--- config.mk ---
export PLATFORM = ihp-sg13g2
export DESIGN_NAME = mux_operand_sequencer_flat
export DESIGN_NICKNAME = d
export VERILOG_FILES = /design/src/rtl/mux_operand_sequencer_pkg.sv /design/src/rtl/mux_operand_sequencer_if.sv /design/src/rtl/mux_operand_sequencer_fifo.sv /design/src/rtl/mux_operand_sequencer.sv /design/src/flat_wrapper.sv
export SDC_FILE = /design/constraint.sdc
export NUM_CORES = 1
export LEC_CHECK = 0
export BUFFER_PORTS_ARGS = -buffer_cell sg13g2_buf_4
export CORE_MARGIN = 20
export CORE_UTILIZATION = 40
export CTS_CLUSTER_DIAMETER = 100
export DETAILED_ROUTE_END_ITERATION = 8
export PLACE_DENSITY_LB_ADDON = 0.3
export SLEW_MARGIN = 25
export SYNTH_ARGS = -nofsm -noshare
export SYNTH_HDL_FRONTEND = slang
export SYNTH_HIERARCHICAL = 1
export SYNTH_SLANG_ARGS = --single-unit
--- constraint.sdc ---
create_clock -name clk -period 2.15 [get_ports clk]
set_clock_uncertainty 0.05 [all_clocks]
set_input_delay 0.3225 -clock clk [delete_from_list [all_inputs] [get_ports clk]]
set_output_delay 0.3225 -clock clk [all_outputs]
set_load 0.005 [all_outputs]
--- src/rtl/mux_operand_sequencer_pkg.sv ---
// Shared constants, state encoding and width helper for the mux operand sequencer.
package mux_operand_sequencer_pkg;
  localparam int DW_DEF    = 3;
  localparam int SW_DEF    = 2;
  localparam int DEPTH_DEF = 4;
  localparam int HOLD_DEF  = 10;
  localparam int CNT_W     = 8;

  typedef enum logic {
    S_IDLE = 1'b0,
    S_RUN  = 1'b1
  } state_t;

  // Counter width able to hold 0..n-1, never narrower than one bit.
  function automatic int cnt_width(input int n);
    return (n > 1) ? $clog2(n) : 1;
  endfunction
endpackage

--- src/rtl/mux_operand_sequencer_if.sv ---
// Operand-pair input channel: valid/ready handshake carrying din0/din1.
interface mux_operand_sequencer_if
  import mux_operand_sequencer_pkg::*;
#(
  parameter int DW = DW_DEF
);
  logic          in_valid;
  logic          in_ready;
  logic [DW-1:0] in_din0;
  logic [DW-1:0] in_din1;

  modport master (output in_valid, output in_din0, output in_din1, input in_ready);
  modport slave  (input in_valid, input in_din0, input in_din1, output in_ready);
endinterface

--- src/rtl/mux_operand_sequencer_fifo.sv ---
// DEPTH x W synchronous FIFO with flush; head word is visible combinationally.
module mux_operand_sequencer_fifo
  import mux_operand_sequencer_pkg::*;
#(
  parameter int W     = 2 * DW_DEF,
  parameter int DEPTH = DEPTH_DEF
) (
  input  logic         clk,
  input  logic         rst_n,
  input  logic         flush,
  input  logic         push,
  input  logic         pop,
  input  logic [W-1:0] wdata,
  output logic [W-1:0] rdata,
  output logic         full,
  output logic         empty
);
  localparam int AW = $clog2(DEPTH);

  logic [AW:0]  wr_ptr;
  logic [AW:0]  rd_ptr;
  logic [W-1:0] mem [DEPTH];
  logic         do_push;
  logic         do_pop;

  assign do_push = push && !full && !flush;
  assign do_pop  = pop && !empty && !flush;

  // Extra pointer MSB distinguishes full from empty when the indices match.
  assign empty = (wr_ptr == rd_ptr);
  assign full  = (wr_ptr[AW] != rd_ptr[AW]) && (wr_ptr[AW-1:0] == rd_ptr[AW-1:0]);
  assign rdata = mem[rd_ptr[AW-1:0]];

  always_ff @(posedge clk or negedge rst_n) begin
    if (!rst_n) begin
      wr_ptr <= '0;
      rd_ptr <= '0;
    end else if (flush) begin
      wr_ptr <= '0;
      rd_ptr <= '0;
    end else begin
      if (do_push) wr_ptr <= wr_ptr + (AW+1)'(1);
      if (do_pop)  rd_ptr <= rd_ptr + (AW+1)'(1);
    end
  end

  always_ff @(posedge clk) begin
    if (do_push) mem[wr_ptr[AW-1:0]] <= wdata;
  end
endmodule

--- src/rtl/mux_operand_sequencer.sv ---
// Buffers operand pairs and sweeps sel 0..2**SW-1 over each, holding every code HOLD cycles.
module mux_operand_sequencer
  import mux_operand_sequencer_pkg::*;
#(
  parameter int DW    = DW_DEF,
  parameter int SW    = SW_DEF,
  parameter int DEPTH = DEPTH_DEF,
  parameter int HOLD  = HOLD_DEF
) (
  input  logic                 clk,
  input  logic                 rst_n,
  mux_operand_sequencer_if.slave op,
  input  logic                 enable,
  input  logic                 flush,
  output logic [DW-1:0]        din0,
  output logic [DW-1:0]        din1,
  output logic [SW-1:0]        sel,
  output logic                 busy,
  output logic                 step_last,
  output logic                 pair_done,
  output logic [CNT_W-1:0]     pair_cnt
);
  localparam int            HW        = cnt_width(HOLD);
  localparam logic [HW-1:0] HOLD_LAST = HW'(HOLD - 1);
  localparam logic [SW-1:0] SEL_MAX   = '1;

  state_t          state_q, state_d;
  logic [HW-1:0]   hold_q;
  logic [2*DW-1:0] head;
  logic            full, empty, push, pop;

  assign op.in_ready = !full && !flush;
  assign push        = op.in_valid && op.in_ready;
  assign busy        = (state_q == S_RUN);
  assign step_last   = busy && (hold_q == HOLD_LAST);
  assign pair_done   = step_last && (sel == SEL_MAX);

  mux_operand_sequencer_fifo #(.W(2*DW), .DEPTH(DEPTH)) u_fifo (
    .clk   (clk),
    .rst_n (rst_n),
    .flush (flush),
    .push  (push),
    .pop   (pop),
    .wdata ({op.in_din0, op.in_din1}),
    .rdata (head),
    .full  (full),
    .empty (empty)
  );

  always_ff @(posedge clk or negedge rst_n) begin
    if (!rst_n) state_q <= S_IDLE;
    else        state_q <= state_d;
  end

  // A new pair is taken either from IDLE or on the final cycle of a sweep, so consecutive pairs run without a bubble.
  always_comb begin
    state_d = state_q;
    pop     = 1'b0;
    if (flush) begin
      state_d = S_IDLE;
    end else begin
      case (state_q)
        S_IDLE: begin
          if (enable && !empty) begin
            pop     = 1'b1;
            state_d = S_RUN;
          end
        end
        S_RUN: begin
          if (pair_done) begin
            if (enable && !empty) pop     = 1'b1;
            else                  state_d = S_IDLE;
          end
        end
        default: state_d = S_IDLE;
      endcase
    end
  end

  // sel stays at its last code when the sweep ends into IDLE.
  always_ff @(posedge clk or negedge rst_n) begin
    if (!rst_n) begin
      din0   <= '0;
      din1   <= '0;
      sel    <= '0;
      hold_q <= '0;
    end else if (flush) begin
      din0   <= '0;
      din1   <= '0;
      sel    <= '0;
      hold_q <= '0;
    end else if (pop) begin
      {din0, din1} <= head;
      sel          <= '0;
      hold_q       <= '0;
    end else if (busy) begin
      if (step_last) begin
        hold_q <= '0;
        if (sel != SEL_MAX) sel <= sel + SW'(1);
      end else begin
        hold_q <= hold_q + HW'(1);
      end
    end
  end

  always_ff @(posedge clk or negedge rst_n) begin
    if (!rst_n)         pair_cnt <= '0;
    else if (pair_done) pair_cnt <= pair_cnt + CNT_W'(1);
  end
endmodule

--- src/flat_wrapper.sv ---
// flat-port wrapper written by rule: the top's interface ports become plain ports
module mux_operand_sequencer_flat import mux_operand_sequencer_pkg::*;
#(
  parameter int DW    = DW_DEF,
  parameter int SW    = SW_DEF,
  parameter int DEPTH = DEPTH_DEF,
  parameter int HOLD  = HOLD_DEF
)
  (clk, rst_n, enable, flush, din0, din1, sel, busy, step_last, pair_done, pair_cnt, op_in_valid, op_in_din0, op_in_din1, op_in_ready);
  mux_operand_sequencer_if #(.DW(DW)) op_i ();
  input  logic clk;
  input  logic rst_n;
  input  logic enable;
  input  logic flush;
  output logic [DW-1:0] din0;
  output logic [DW-1:0] din1;
  output logic [SW-1:0] sel;
  output logic busy;
  output logic step_last;
  output logic pair_done;
  output logic [CNT_W-1:0] pair_cnt;
  input wire logic [$bits(op_i.in_valid)-1:0] op_in_valid;
  input wire logic [$bits(op_i.in_din0)-1:0] op_in_din0;
  input wire logic [$bits(op_i.in_din1)-1:0] op_in_din1;
  output wire logic [$bits(op_i.in_ready)-1:0] op_in_ready;
  assign op_i.in_valid = op_in_valid;
  assign op_i.in_din0 = op_in_din0;
  assign op_i.in_din1 = op_in_din1;
  assign op_in_ready = op_i.in_ready;
  mux_operand_sequencer #(.DW(DW), .SW(SW), .DEPTH(DEPTH), .HOLD(HOLD)) u_core (.clk(clk), .rst_n(rst_n), .op(op_i), .enable(enable), .flush(flush), .din0(din0), .din1(din1), .sel(sel), .busy(busy), .step_last(step_last), .pair_done(pair_done), .pair_cnt(pair_cnt));
endmodule
==> out/metrics.cfg, run 1 <==
[synthesis]
synth.ff_latch_count = 51
ys_top_cells_by_area = dfrbpq_1 54%, mux2_1 12%, mux4_1 4.9%
synthCells = 220
ys_seq_area_share_pct = 53.6
synth-warning-count = 5
yosysTopAreaCellShare_pct = 53.6
synth.avg_cell_area_um2 = 21.2
synth_flop_cell = dfrbpq_1
synth_area_um2 = 4660
yosysMostFrequentCell = dfrbpq_1
yosys.area.top_type = dfrbpq_1
yosys-top-cells-count = 51 x dfrbpq_1, 31 x mux2_1, 19 x nor2b_1
synthDistinctLibCells = 30

[final_layout]
nNetsFinal = 300
final_layout_size_suffix_gt1_share_pct = 15.8
antennaDiodeCount = 0
nFillCells = 631
area_growth_pct = 15.9

[worst_setup_path]
r2r_slack_ps = 340
reg2reg_to = u_core/u_fifo/rd_ptr[2]
ff2ff_path_depth = 9
cpMostUsedCell = nor2b_1
cp_max_fo = 8
crit_path_end_kind = flip-flop
r2r-start = u_core/u_fifo/wr_ptr[1]
arrival_ps = 1870
critical_path_class = reg2reg
critical-path-top-delay-family = simple AND/OR/NAND/NOR gates
path_cells = xor2_1 -> nor3_1 -> nor2b_1 -> nand3_1 -> o21ai_1 -> nor2b_1 -> nand2_1 -> or4_1 -> a21oi_1
critPathRequiredTime_ps = 2210
cpPeakStageDelay_ps = 260
worst_path_max_delay_cell = dfrbpq_1
crit_path_start_kind = flip-flop
critPathBufInv = 0

[place]
gp_congestion = 0.486
port_buffers = 30
hpwl_um = 5470

[worst_hold_path]
hold_class = in2reg
hold_start = flush
worstHoldPathCells = 2
hold-path-endpoint = u_core/u_fifo/wr_ptr[0]

[pwr]
peakVddDrop_mv = 4.23
p_clk_share_pct = 17.0
pwr-share-comb_pct = 11.6
p_leak_nw = 375
design_power_total_mw = 2.14
p_seq_share_pct = 71.4
p_sw_uw = 342
p_int_mw = 1.80
switching_share_pct = 16.0
p_per_area_nw_per_um2 = 396

[floorplan]
dieArea_um2 = 21900
initial_core_util_pct = 42.5
fp.coreArea_um2 = 11000
n_tap_cell = 0
io_pins = 31
die_height_um = 148
row_count = 27
die_x_um = 148

[grt]
gr-usage-all-layers_pct = 4.74
grt_pass1_vias = 1790
grt_max_degree = 9
grt_pass1_wl_um = 11400
grt_overflow_total = 0
antenna_found_initial = 0

[detailed_routing]
metal2Wirelength_um = 3910
drt_pass1_iterations = 4
drt-initial-drc-count = 80
dr_wl_metal4_um = 19
wl_um = 7270
wl_per_cell_um = 24.9
dr_total_vias = 1712
drc = 0
antenna_left = 0
viasPerCell = 5.86
wl_metal3_um = 3340

[clock_tree]
cts_resized = 0
cts_setup_buffers = 0
cts_root_buf = buf_4
clk_latency_ps = 230
clkTransAtPathRegs_ps = 50
cts-hold-fix-buffers = 0
htreeDepth = 3
cts_max_path_buffers = 2
numClockSinks = 51
cts_buffers = 9
cts_tree = done

[sta]
rsz0062_at_grt = no
maxSlewHeadroom_pct = 85.8
fmax_mhz = 552
worstMarginPinSlew_ps = 355
min_period_ps = 1810
setup_viol = 0
finalHoldViolCount = 0
drv_fanout = 0
finalSetupTns_ps = 0
final_max_slew_viol_count = 0
fin_crit_sh_pct = 84.3

[status]
status = complete, no violations

[flow_run]
cap_viol_max_count = 0

[layout by cell type, fill, tap and decap left out, drive strengths merged]
cell type	instances
buf	53
dfrbpq	51
mux2	31
tiehi	24
nor2b	19
nand2b	14
nor3	13
o21ai	11
a21oi	10
inv	9
nand2	9
xnor2	9
nand3	7
xor2	6
mux4	6
nand4	4
nor2	4
or3	3
and2	2
or4	2
nand3b	1
nor4	1
and3	1
a22oi	1
a221oi	1
[cell type report]
cell class                 instances  area, um2  share of cell area [%]
timing repair buffer              44        537                    9.94
inverter                           4       21.8                   0.403
multi-input combinational        155       2010                    37.3
clock buffer                       9        131                    2.42
sequential                        51       2500                    46.3
clock inverter                     5       27.2                   0.504
tie                               24        174                    3.22
[cell families (layout without fill, tap and decap cells)]
family / after synthesis / count (layout) / synth area share, %
buffers and inverters: 13 / 62 / 3.04
DFF: 51 / 51 / 53.6
xor gates and xnor gates: 15 / 15 / 4.67
AOI/OAI and AO/OA: 23 / 23 / 4.63
muxes: 37 / 37 / 17.0
other: 1 / 24 / 0.156
and+or+nand+nor: 80 / 80 / 16.9
[worst register-to-register path, stage delays in order, from the launching register on]
cell,delay [ps]
dfrbpq_1,260
xor2_1,260
nor3_1,110
nor2b_1,150
nand3_1,110
o21ai_1,170
nor2b_1,160
nand2_1,120
or4_1,220
a21oi_1,60
[flip-flops by register name, indices dropped and copies added, names as in the netlist]
signal	count
u_core/busy	1
u_core/u_fifo/mem	24
u_core/pair_cnt	8
u_core/din1	3
u_core/din0	3
u_core/sel	2
u_core/u_fifo/wr_ptr	3
u_core/hold_q	4
u_core/u_fifo/rd_ptr	3
[metal layers]
metal	GRT usage, %	up-vias	share of wire (%)
Metal3	7.71	6	46
Metal4	0	0	0.26
Metal2	11.7	763	54
Metal5	0	-	0
Metal1	-	943	-
[worst max path at each step]
stage                             from                 endpoint  slack, ps  cells past startpoint
2_1_floorplan  u_core/u_fifo/wr_ptr[0]  u_core/u_fifo/rd_ptr[2]        430                     11
3_3_place_gp   u_core/u_fifo/wr_ptr[1]  u_core/u_fifo/mem[1][2]        430                      7
3_5_place_dp   u_core/u_fifo/wr_ptr[1]  u_core/u_fifo/rd_ptr[2]        370                      9
4_1_cts        u_core/u_fifo/wr_ptr[1]  u_core/u_fifo/rd_ptr[2]        350                      9
5_1_grt        u_core/u_fifo/wr_ptr[1]  u_core/u_fifo/rd_ptr[2]        150                      9
6_report       u_core/u_fifo/wr_ptr[1]  u_core/u_fifo/rd_ptr[2]        340                      9
[through the flow]
stage	instances	area [um2]	worst slack (ps)	util (%)	hold slack [ps]
global placement	278	5240	427	47.8	223
CTS	292	5400	348	49.2	185
finish	292	5400	337	49.2	196
global route	292	5400	153	49.2	174
floorplan	243	4830	428	-	218
detailed placement	278	5240	368	47.8	228
[power by group through the flow]
stage | clock, mW | sequential, mW | combinational (mW)
global route | 0.403 | 1.54 | 0.271
floorplan | 0 | 1.53 | 0.193
CTS | 0.376 | 1.53 | 0.253
global placement | 0 | 1.54 | 0.245
finish | 0.363 | 1.53 | 0.249
detailed placement | 0 | 1.55 | 0.251
Power figures use the tool's default switching activity.
==> run 2, diff against run 1 <==
--- a/config.mk
+++ b/config.mk
@@ -5,6 +5,7 @@
 export SDC_FILE = /design/constraint.sdc
 export NUM_CORES = 1
 export LEC_CHECK = 0
+export ABC_AREA = 1
 export BUFFER_PORTS_ARGS = -buffer_cell sg13g2_buf_4
 export CORE_MARGIN = 20
 export CORE_UTILIZATION = 40
==> constraint.sdc (replaced) <==
create_clock -name clk -period 1.75 [get_ports clk]
set_clock_uncertainty 0.05 [all_clocks]
set_input_delay 0.2625 -clock clk [delete_from_list [all_inputs] [get_ports clk]]
set_output_delay 0.2625 -clock clk [all_outputs]
set_load 0.005 [all_outputs]
==> out/metrics.cfg, run 2 <==
[pwr]
peakVddDrop_mv = 5.69  ; was 4.23 mV
p_per_area_nw_per_um2 = 449  ; was 396 nW/um2
p_leak_nw = 363  ; was 375 nW

[detailed_routing]
wl_metal3_um = 3660  ; was 3340 um
viasPerCell = 5.57  ; was 5.86
dr_total_vias = 2012  ; was 1,712
antenna_left = 0  ; unchanged
metal2Wirelength_um = 4270  ; was 3910 um
dr_wl_metal4_um = 56  ; was 19 um
drt_pass1_iterations = 4  ; unchanged
wl_um = 7990  ; was 7270 um
wl_per_cell_um = 22.1  ; was 24.9 um
drc = 0  ; unchanged
drt-initial-drc-count = 107  ; was 80
maxUsedRoutingLayer = Metal4  ; unchanged

[floorplan]
initial_core_util_pct = 41.8  ; was 42.5%
dieArea_um2 = 21300  ; was 21,900 um2
row_count = 27  ; unchanged
fp.coreArea_um2 = 10800  ; was 11,000 um2
die_x_um = 146  ; was 148 um
n_tap_cell = 0  ; unchanged
die_height_um = 146  ; was 148 um
io_pins = 31  ; unchanged

[final_layout]
fin_area_um2 = 5310  ; was 5400 um2
final_cells = 361  ; was 292
largest_register_ffs = 24  ; unchanged
nFillCells = 640  ; was 631
antennaDiodeCount = 0  ; unchanged
layout_common_cells = 66 x nand2_1, 51 x dfrbpq_1, 39 x buf_4, 35 x inv_1, 30 x nand3_1  ; was 51 x dfrbpq_1, 39 x buf_4, 31 x mux2_1, 24 x tiehi, 19 x nor2b_1
layout_commonest_cell = nand2_1  ; was dfrbpq_1
final_layout_size_suffix_gt1_share_pct = 14.1  ; was 15.8%
area_growth_pct = 17.9  ; was 15.9%
nNetsFinal = 369  ; was 300

[place]
hpwl_um = 6230  ; was 5470 um
place_inst = 347  ; was 278
port_buffers = 30  ; unchanged
placed_area_um2 = 5150  ; was 5240 um2
gp_congestion = 0.502  ; was 0.486

[clock_tree]
cts-hold-fix-buffers = 0  ; unchanged
cts_setup_buffers = 0  ; unchanged
cts_tree = done  ; unchanged
cts_buffers = 9  ; unchanged
numClockSinks = 51  ; unchanged
clk_latency_ps = 230  ; about the same
clkTransAtPathRegs_ps = 50  ; about the same
cts_root_buf = buf_4  ; unchanged
cts_resized = 0  ; unchanged
cts_max_path_buffers = 2  ; unchanged
htreeDepth = 3  ; unchanged

[synthesis]
yosys-top-cells-count = 66 x nand2_1, 51 x dfrbpq_1, 30 x inv_1, 30 x nand3_1, 28 x o21ai_1  ; was 51 x dfrbpq_1, 31 x mux2_1, 19 x nor2b_1
yosys.area.top_type = dfrbpq_1  ; unchanged
synth.avg_cell_area_um2 = 15.8  ; was 21.2 um2
yosysTopAreaCellShare_pct = 55.5  ; was 53.6%
synth_area_um2 = 4500  ; was 4660 um2
synth.ff_latch_count = 51  ; unchanged
synth_flop_cell = dfrbpq_1  ; unchanged
synth-warning-count = 5  ; unchanged
yosysMostFrequentCell = nand2_1  ; was dfrbpq_1
ys_top_cells_by_area = dfrbpq_1 56%, nand2_1 11%, nand3_1 6.0%  ; was dfrbpq_1 54%, mux2_1 12%, mux4_1 4.9%
synthDistinctLibCells = 25  ; was 30
synthCells = 285  ; was 220
ys_seq_area_share_pct = 55.5  ; was 53.6%

[sta]
finalSetupTns_ps = 0  ; unchanged
fmax_mhz = 661  ; was 552 MHz
worstMarginPinSlew_ps = 404  ; was 355 ps
finalHoldViolCount = 0  ; unchanged
min_period_ps = 1510  ; was 1810 ps
maxSlewHeadroom_pct = 83.9  ; was 85.8%
fin_crit_sh_pct = 86.4  ; was 84.3%
setup_viol = 0  ; unchanged
final_max_slew_viol_count = 0  ; unchanged
rsz0062_at_grt = no  ; unchanged
drv_fanout = 0  ; unchanged

[worst_setup_path]
crit_path_start_kind = flip-flop  ; unchanged
critical_path_class = reg2reg  ; unchanged
arrival_ps = 1560  ; was 1870 ps
critPathRequiredTime_ps = 1800  ; was 2210 ps
crit_path_end_kind = flip-flop  ; unchanged
cp_max_fo = 8  ; unchanged

[worst_hold_path]
hold_class = in2reg  ; unchanged

[grt]
grt_pass1_wl_um = 12800  ; was 11,400 um
grt_pass1_vias = 2070  ; was 1,790
grt_max_degree = 9  ; unchanged
antenna_found_initial = 0  ; unchanged
grt_overflow_total = 0  ; unchanged
gr-usage-all-layers_pct = 5.30  ; was 4.74%

[flow_run]
cap_viol_max_count = 0  ; unchanged

[status]
status = complete, no violations  ; unchanged

-- run 2: final timing paths --
kind | from | to | slack (ps) | cells after the start
hold / removal | flush | u_core/busy | 140 | 2
setup reg to reg | u_core/u_fifo/wr_ptr[1] | u_core/u_fifo/mem[2][4] | 240 | 10
setup / recovery | u_core/u_fifo/wr_ptr[1] | u_core/u_fifo/mem[2][4] | 240 | 10
min in group asynchronous | rst_n | u_core/hold_q[2] | 180 | 1
max in group asynchronous | rst_n | u_core/din0[2] | 1180 | 2
hold reg to reg | u_core/pair_cnt[7] | u_core/pair_cnt[7] | 240 | 1
-- run 2: layer usage --
layer | up-vias | global-route usage, %
Metal3 | 17 | 8.95
Metal1 | 1105 | -
Metal4 | 0 | 0
Metal5 | - | 0
Metal2 | 890 | 12.7
-- run 2: cells by family (layout without fill, tap and decap cells) --
family | after synthesis | in the layout | synth area share [%]
compound gates | 39 | 39 | 8.10
xor+xnor | 13 | 13 | 4.19
buf+inv | 34 | 87 | 4.68
flops | 51 | 51 | 55.5
other cells | 1 | 24 | 0.161
simple gates | 147 | 147 | 27.3
-- run 2: layout make-up --
| type | count | area, um2 | share of cell area [%] |
|---|---|---|---|
| clock buffer | 9 | 131 | 2.46 |
| clock inverter | 5 | 27.2 | 0.513 |
| inverter | 31 | 171 | 3.21 |
| multi-input combinational | 199 | 1780 | 33.6 |
| sequential | 51 | 2500 | 47.1 |
| tie | 24 | 174 | 3.28 |
| timing repair buffer | 42 | 523 | 9.85 |
-- run 2: power breakdown --
group | total, mW | switching, mW | internal [mW]
sequential | 1.75 | 0.0429 | 1.71
combinational | 0.178 | 0.102 | 0.0754
clock | 0.454 | 0.255 | 0.198
total | 2.38 | 0.401 | 1.98
-- run 2: critical path, cell delays in order (launching register included) --
cell and delay, ps:
dfrbpq_1 240, xnor2_1 160, nand2_2 70, nor2b_2 50, nor2_1 80, and2_1 150
inv_1 70, nor2_1 110, nand2b_1 110, buf_1 160, o21ai_1 120
-- run 2: per-stage QoR --
stage / total power [mW] / hold WS (ps) / worst slack (ps) / utilization, %
2_1_floorplan: 1.87 / 218 / 397 / -
3_3_place_gp: 1.94 / 226 / 340 / 47.8
3_5_place_dp: 1.95 / 229 / 272 / 47.8
4_1_cts: 2.40 / 135 / 234 / 49.2
5_1_grt: 2.47 / 125 / 126 / 49.2
6_report: 2.38 / 141 / 238 / 49.2
==> run 3, diff against run 2 <==
--- a/config.mk
+++ b/config.mk
@@ -11,7 +11,7 @@
 export CORE_UTILIZATION = 40
 export CTS_CLUSTER_DIAMETER = 100
 export DETAILED_ROUTE_END_ITERATION = 8
-export PLACE_DENSITY_LB_ADDON = 0.3
+export PLACE_DENSITY = 0.6
 export SLEW_MARGIN = 25
 export SYNTH_ARGS = -nofsm -noshare
 export SYNTH_HDL_FRONTEND = slang
==> out/metrics.cfg, run 3 (synthesis results as in run 2) <==
[detailed_routing]
antenna_left = 0  ; unchanged
wl_um = 8080  ; was 7990 um
drt_pass1_iterations = 4  ; unchanged
dr_total_vias = 2016  ; was 2,012
viasPerCell = 5.58  ; was 5.57
drc = 0  ; unchanged
wl_per_cell_um = 22.4  ; was 22.1 um
drt-initial-drc-count = 122  ; was 107

[sta]
drv_fanout = 0  ; unchanged
worstMarginPinSlew_ps = 423  ; was 404 ps
setup_viol = 0  ; unchanged
rsz0062_at_grt = no  ; unchanged
maxSlewHeadroom_pct = 83.1  ; was 83.9%
fin_crit_sh_pct = 88.1  ; was 86.4%
final_max_slew_viol_count = 0  ; unchanged
finalHoldViolCount = 0  ; unchanged
min_period_ps = 1540  ; was 1510 ps
fmax_mhz = 648  ; was 661 MHz
finalSetupTns_ps = 0  ; unchanged

[place]
port_buffers = 30  ; unchanged
hpwl_um = 6140  ; was 6230 um
gp_congestion = 0.477  ; was 0.502

[final_layout]
nNetsFinal = 369  ; unchanged
largest_register_ffs = 24  ; unchanged
layout_commonest_cell = nand2_1  ; unchanged
nFillCells = 661  ; was 640
area_growth_pct = 18.0  ; was 17.9%
antennaDiodeCount = 0  ; unchanged
layout_common_cells = 66 x nand2_1, 51 x dfrbpq_1, 39 x buf_4, 35 x inv_1, 30 x nand3_1  ; unchanged
fin_util_pct = 49.3  ; was 49.2%
final_layout_size_suffix_gt1_share_pct = 14.4  ; was 14.1%

[flow_run]
cap_viol_max_count = 0  ; unchanged

[clock_tree]
cts_root_buf = buf_4  ; unchanged
cts_max_path_buffers = 2  ; unchanged
cts_resized = 0  ; unchanged
numClockSinks = 51  ; unchanged
cts_buffers = 9  ; unchanged
cts-hold-fix-buffers = 0  ; unchanged
cts_tree = done  ; unchanged
cts_setup_buffers = 0  ; unchanged
clk_latency_ps = 240  ; was 230 ps
htreeDepth = 3  ; unchanged
clkTransAtPathRegs_ps = 50  ; about the same

[floorplan]
die_height_um = 146  ; unchanged
row_count = 27  ; unchanged
die_x_um = 146  ; unchanged
dieArea_um2 = 21300  ; unchanged
initial_core_util_pct = 41.8  ; unchanged
fp.coreArea_um2 = 10800  ; unchanged
io_pins = 31  ; unchanged
n_tap_cell = 0  ; unchanged

[worst_setup_path]
cp_max_fo = 8  ; unchanged
critPathRequiredTime_ps = 1820  ; was 1800 ps
crit_path_start_kind = flip-flop  ; unchanged
arrival_ps = 1610  ; was 1560 ps
critical_path_class = reg2reg  ; unchanged
crit_path_end_kind = flip-flop  ; unchanged

[grt]
grt_max_degree = 9  ; unchanged
grt_pass1_wl_um = 12600  ; was 12,800 um
antenna_found_initial = 0  ; unchanged
grt_overflow_total = 0  ; unchanged
grt_pass1_vias = 2061  ; was 2,070
gr-usage-all-layers_pct = 5.30  ; about the same

[pwr]
p_per_area_nw_per_um2 = 448  ; was 449 nW/um2
design_power_total_mw = 2.38  ; about the same
p_leak_nw = 360  ; was 363 nW
peakVddDrop_mv = 2.71  ; was 5.69 mV

[worst_hold_path]
hold_class = in2reg  ; unchanged

[status]
status = complete, no violations  ; unchanged

==> run 3: cell types whose count changed in the layout (fill, tap and decap cells not counted) <==
| cell | before | now |
|---|---|---|
| buf_1 | 12 | 11 |
| buf_2 | 0 | 1 |
==> run 3: layout make-up <==
type	count	area, um2	share of cell area, %
multi-input cells	199	1780	33.6
flip-flops and latches	51	2500	47.1
tie cells	24	174	3.28
clock buffers	9	131	2.46
repair buffers	42	524	9.88
inverters	31	171	3.21
clock inverters	5	27.2	0.513
==> run 3: metal layers <==
| layer | routed length [um] | up-vias | global-route usage [%] |
|---|---|---|---|
| Metal1 | - | 1102 | - |
| Metal2 | 4110 | 886 | 12.8 |
| Metal3 | 3820 | 28 | 8.82 |
| Metal4 | 147 | 0 | 0 |
| Metal5 | 0 | - | 0 |
==> run 3: worst max-delay path, stage by stage, from the launching register on <==
cell and delay, ps:
dfrbpq_1 260, xnor2_1 140, nand2_2 60, nor2b_2 40, nor2_1 80, and2_1 160, inv_1 70, nor3_2 170
buf_1 210, nand3_1 120, nand2_1 50
==> run 3: power breakdown <==
part | switching [mW] | internal, mW
clock | 0.254 | 0.198
combinational | 0.104 | 0.0757
sequential | 0.0392 | 1.71
total | 0.398 | 1.98
==> run 3: metrics by stage <==
stage | worst slack [ps] | cells | area [um2] | hold slack [ps]
detailed placement | 238 | 347 | 5150 | 226
finish | 208 | 361 | 5310 | 136
global placement | 297 | 347 | 5150 | 223
floorplan | 397 | 308 | 4670 | 218
global route | 61.5 | 361 | 5310 | 127
CTS | 221 | 361 | 5310 | 129
==> run 3: path summary, 6_finish.rpt <==
| kind | from | end | slack, ps | depth (start not counted) |
|---|---|---|---|---|
| setup / recovery | u_core/u_fifo/wr_ptr[1] | u_core/u_fifo/mem[1][1] | 210 | 10 |
| hold / removal | flush | u_core/busy | 140 | 2 |
| setup reg to reg | u_core/u_fifo/wr_ptr[1] | u_core/u_fifo/mem[1][1] | 210 | 10 |
| hold reg to reg | u_core/pair_cnt[7] | u_core/pair_cnt[7] | 230 | 1 |
| max in group asynchronous | rst_n | u_core/u_fifo/wr_ptr[1] | 1170 | 2 |
| min in group asynchronous | rst_n | u_core/hold_q[1] | 170 | 1 |
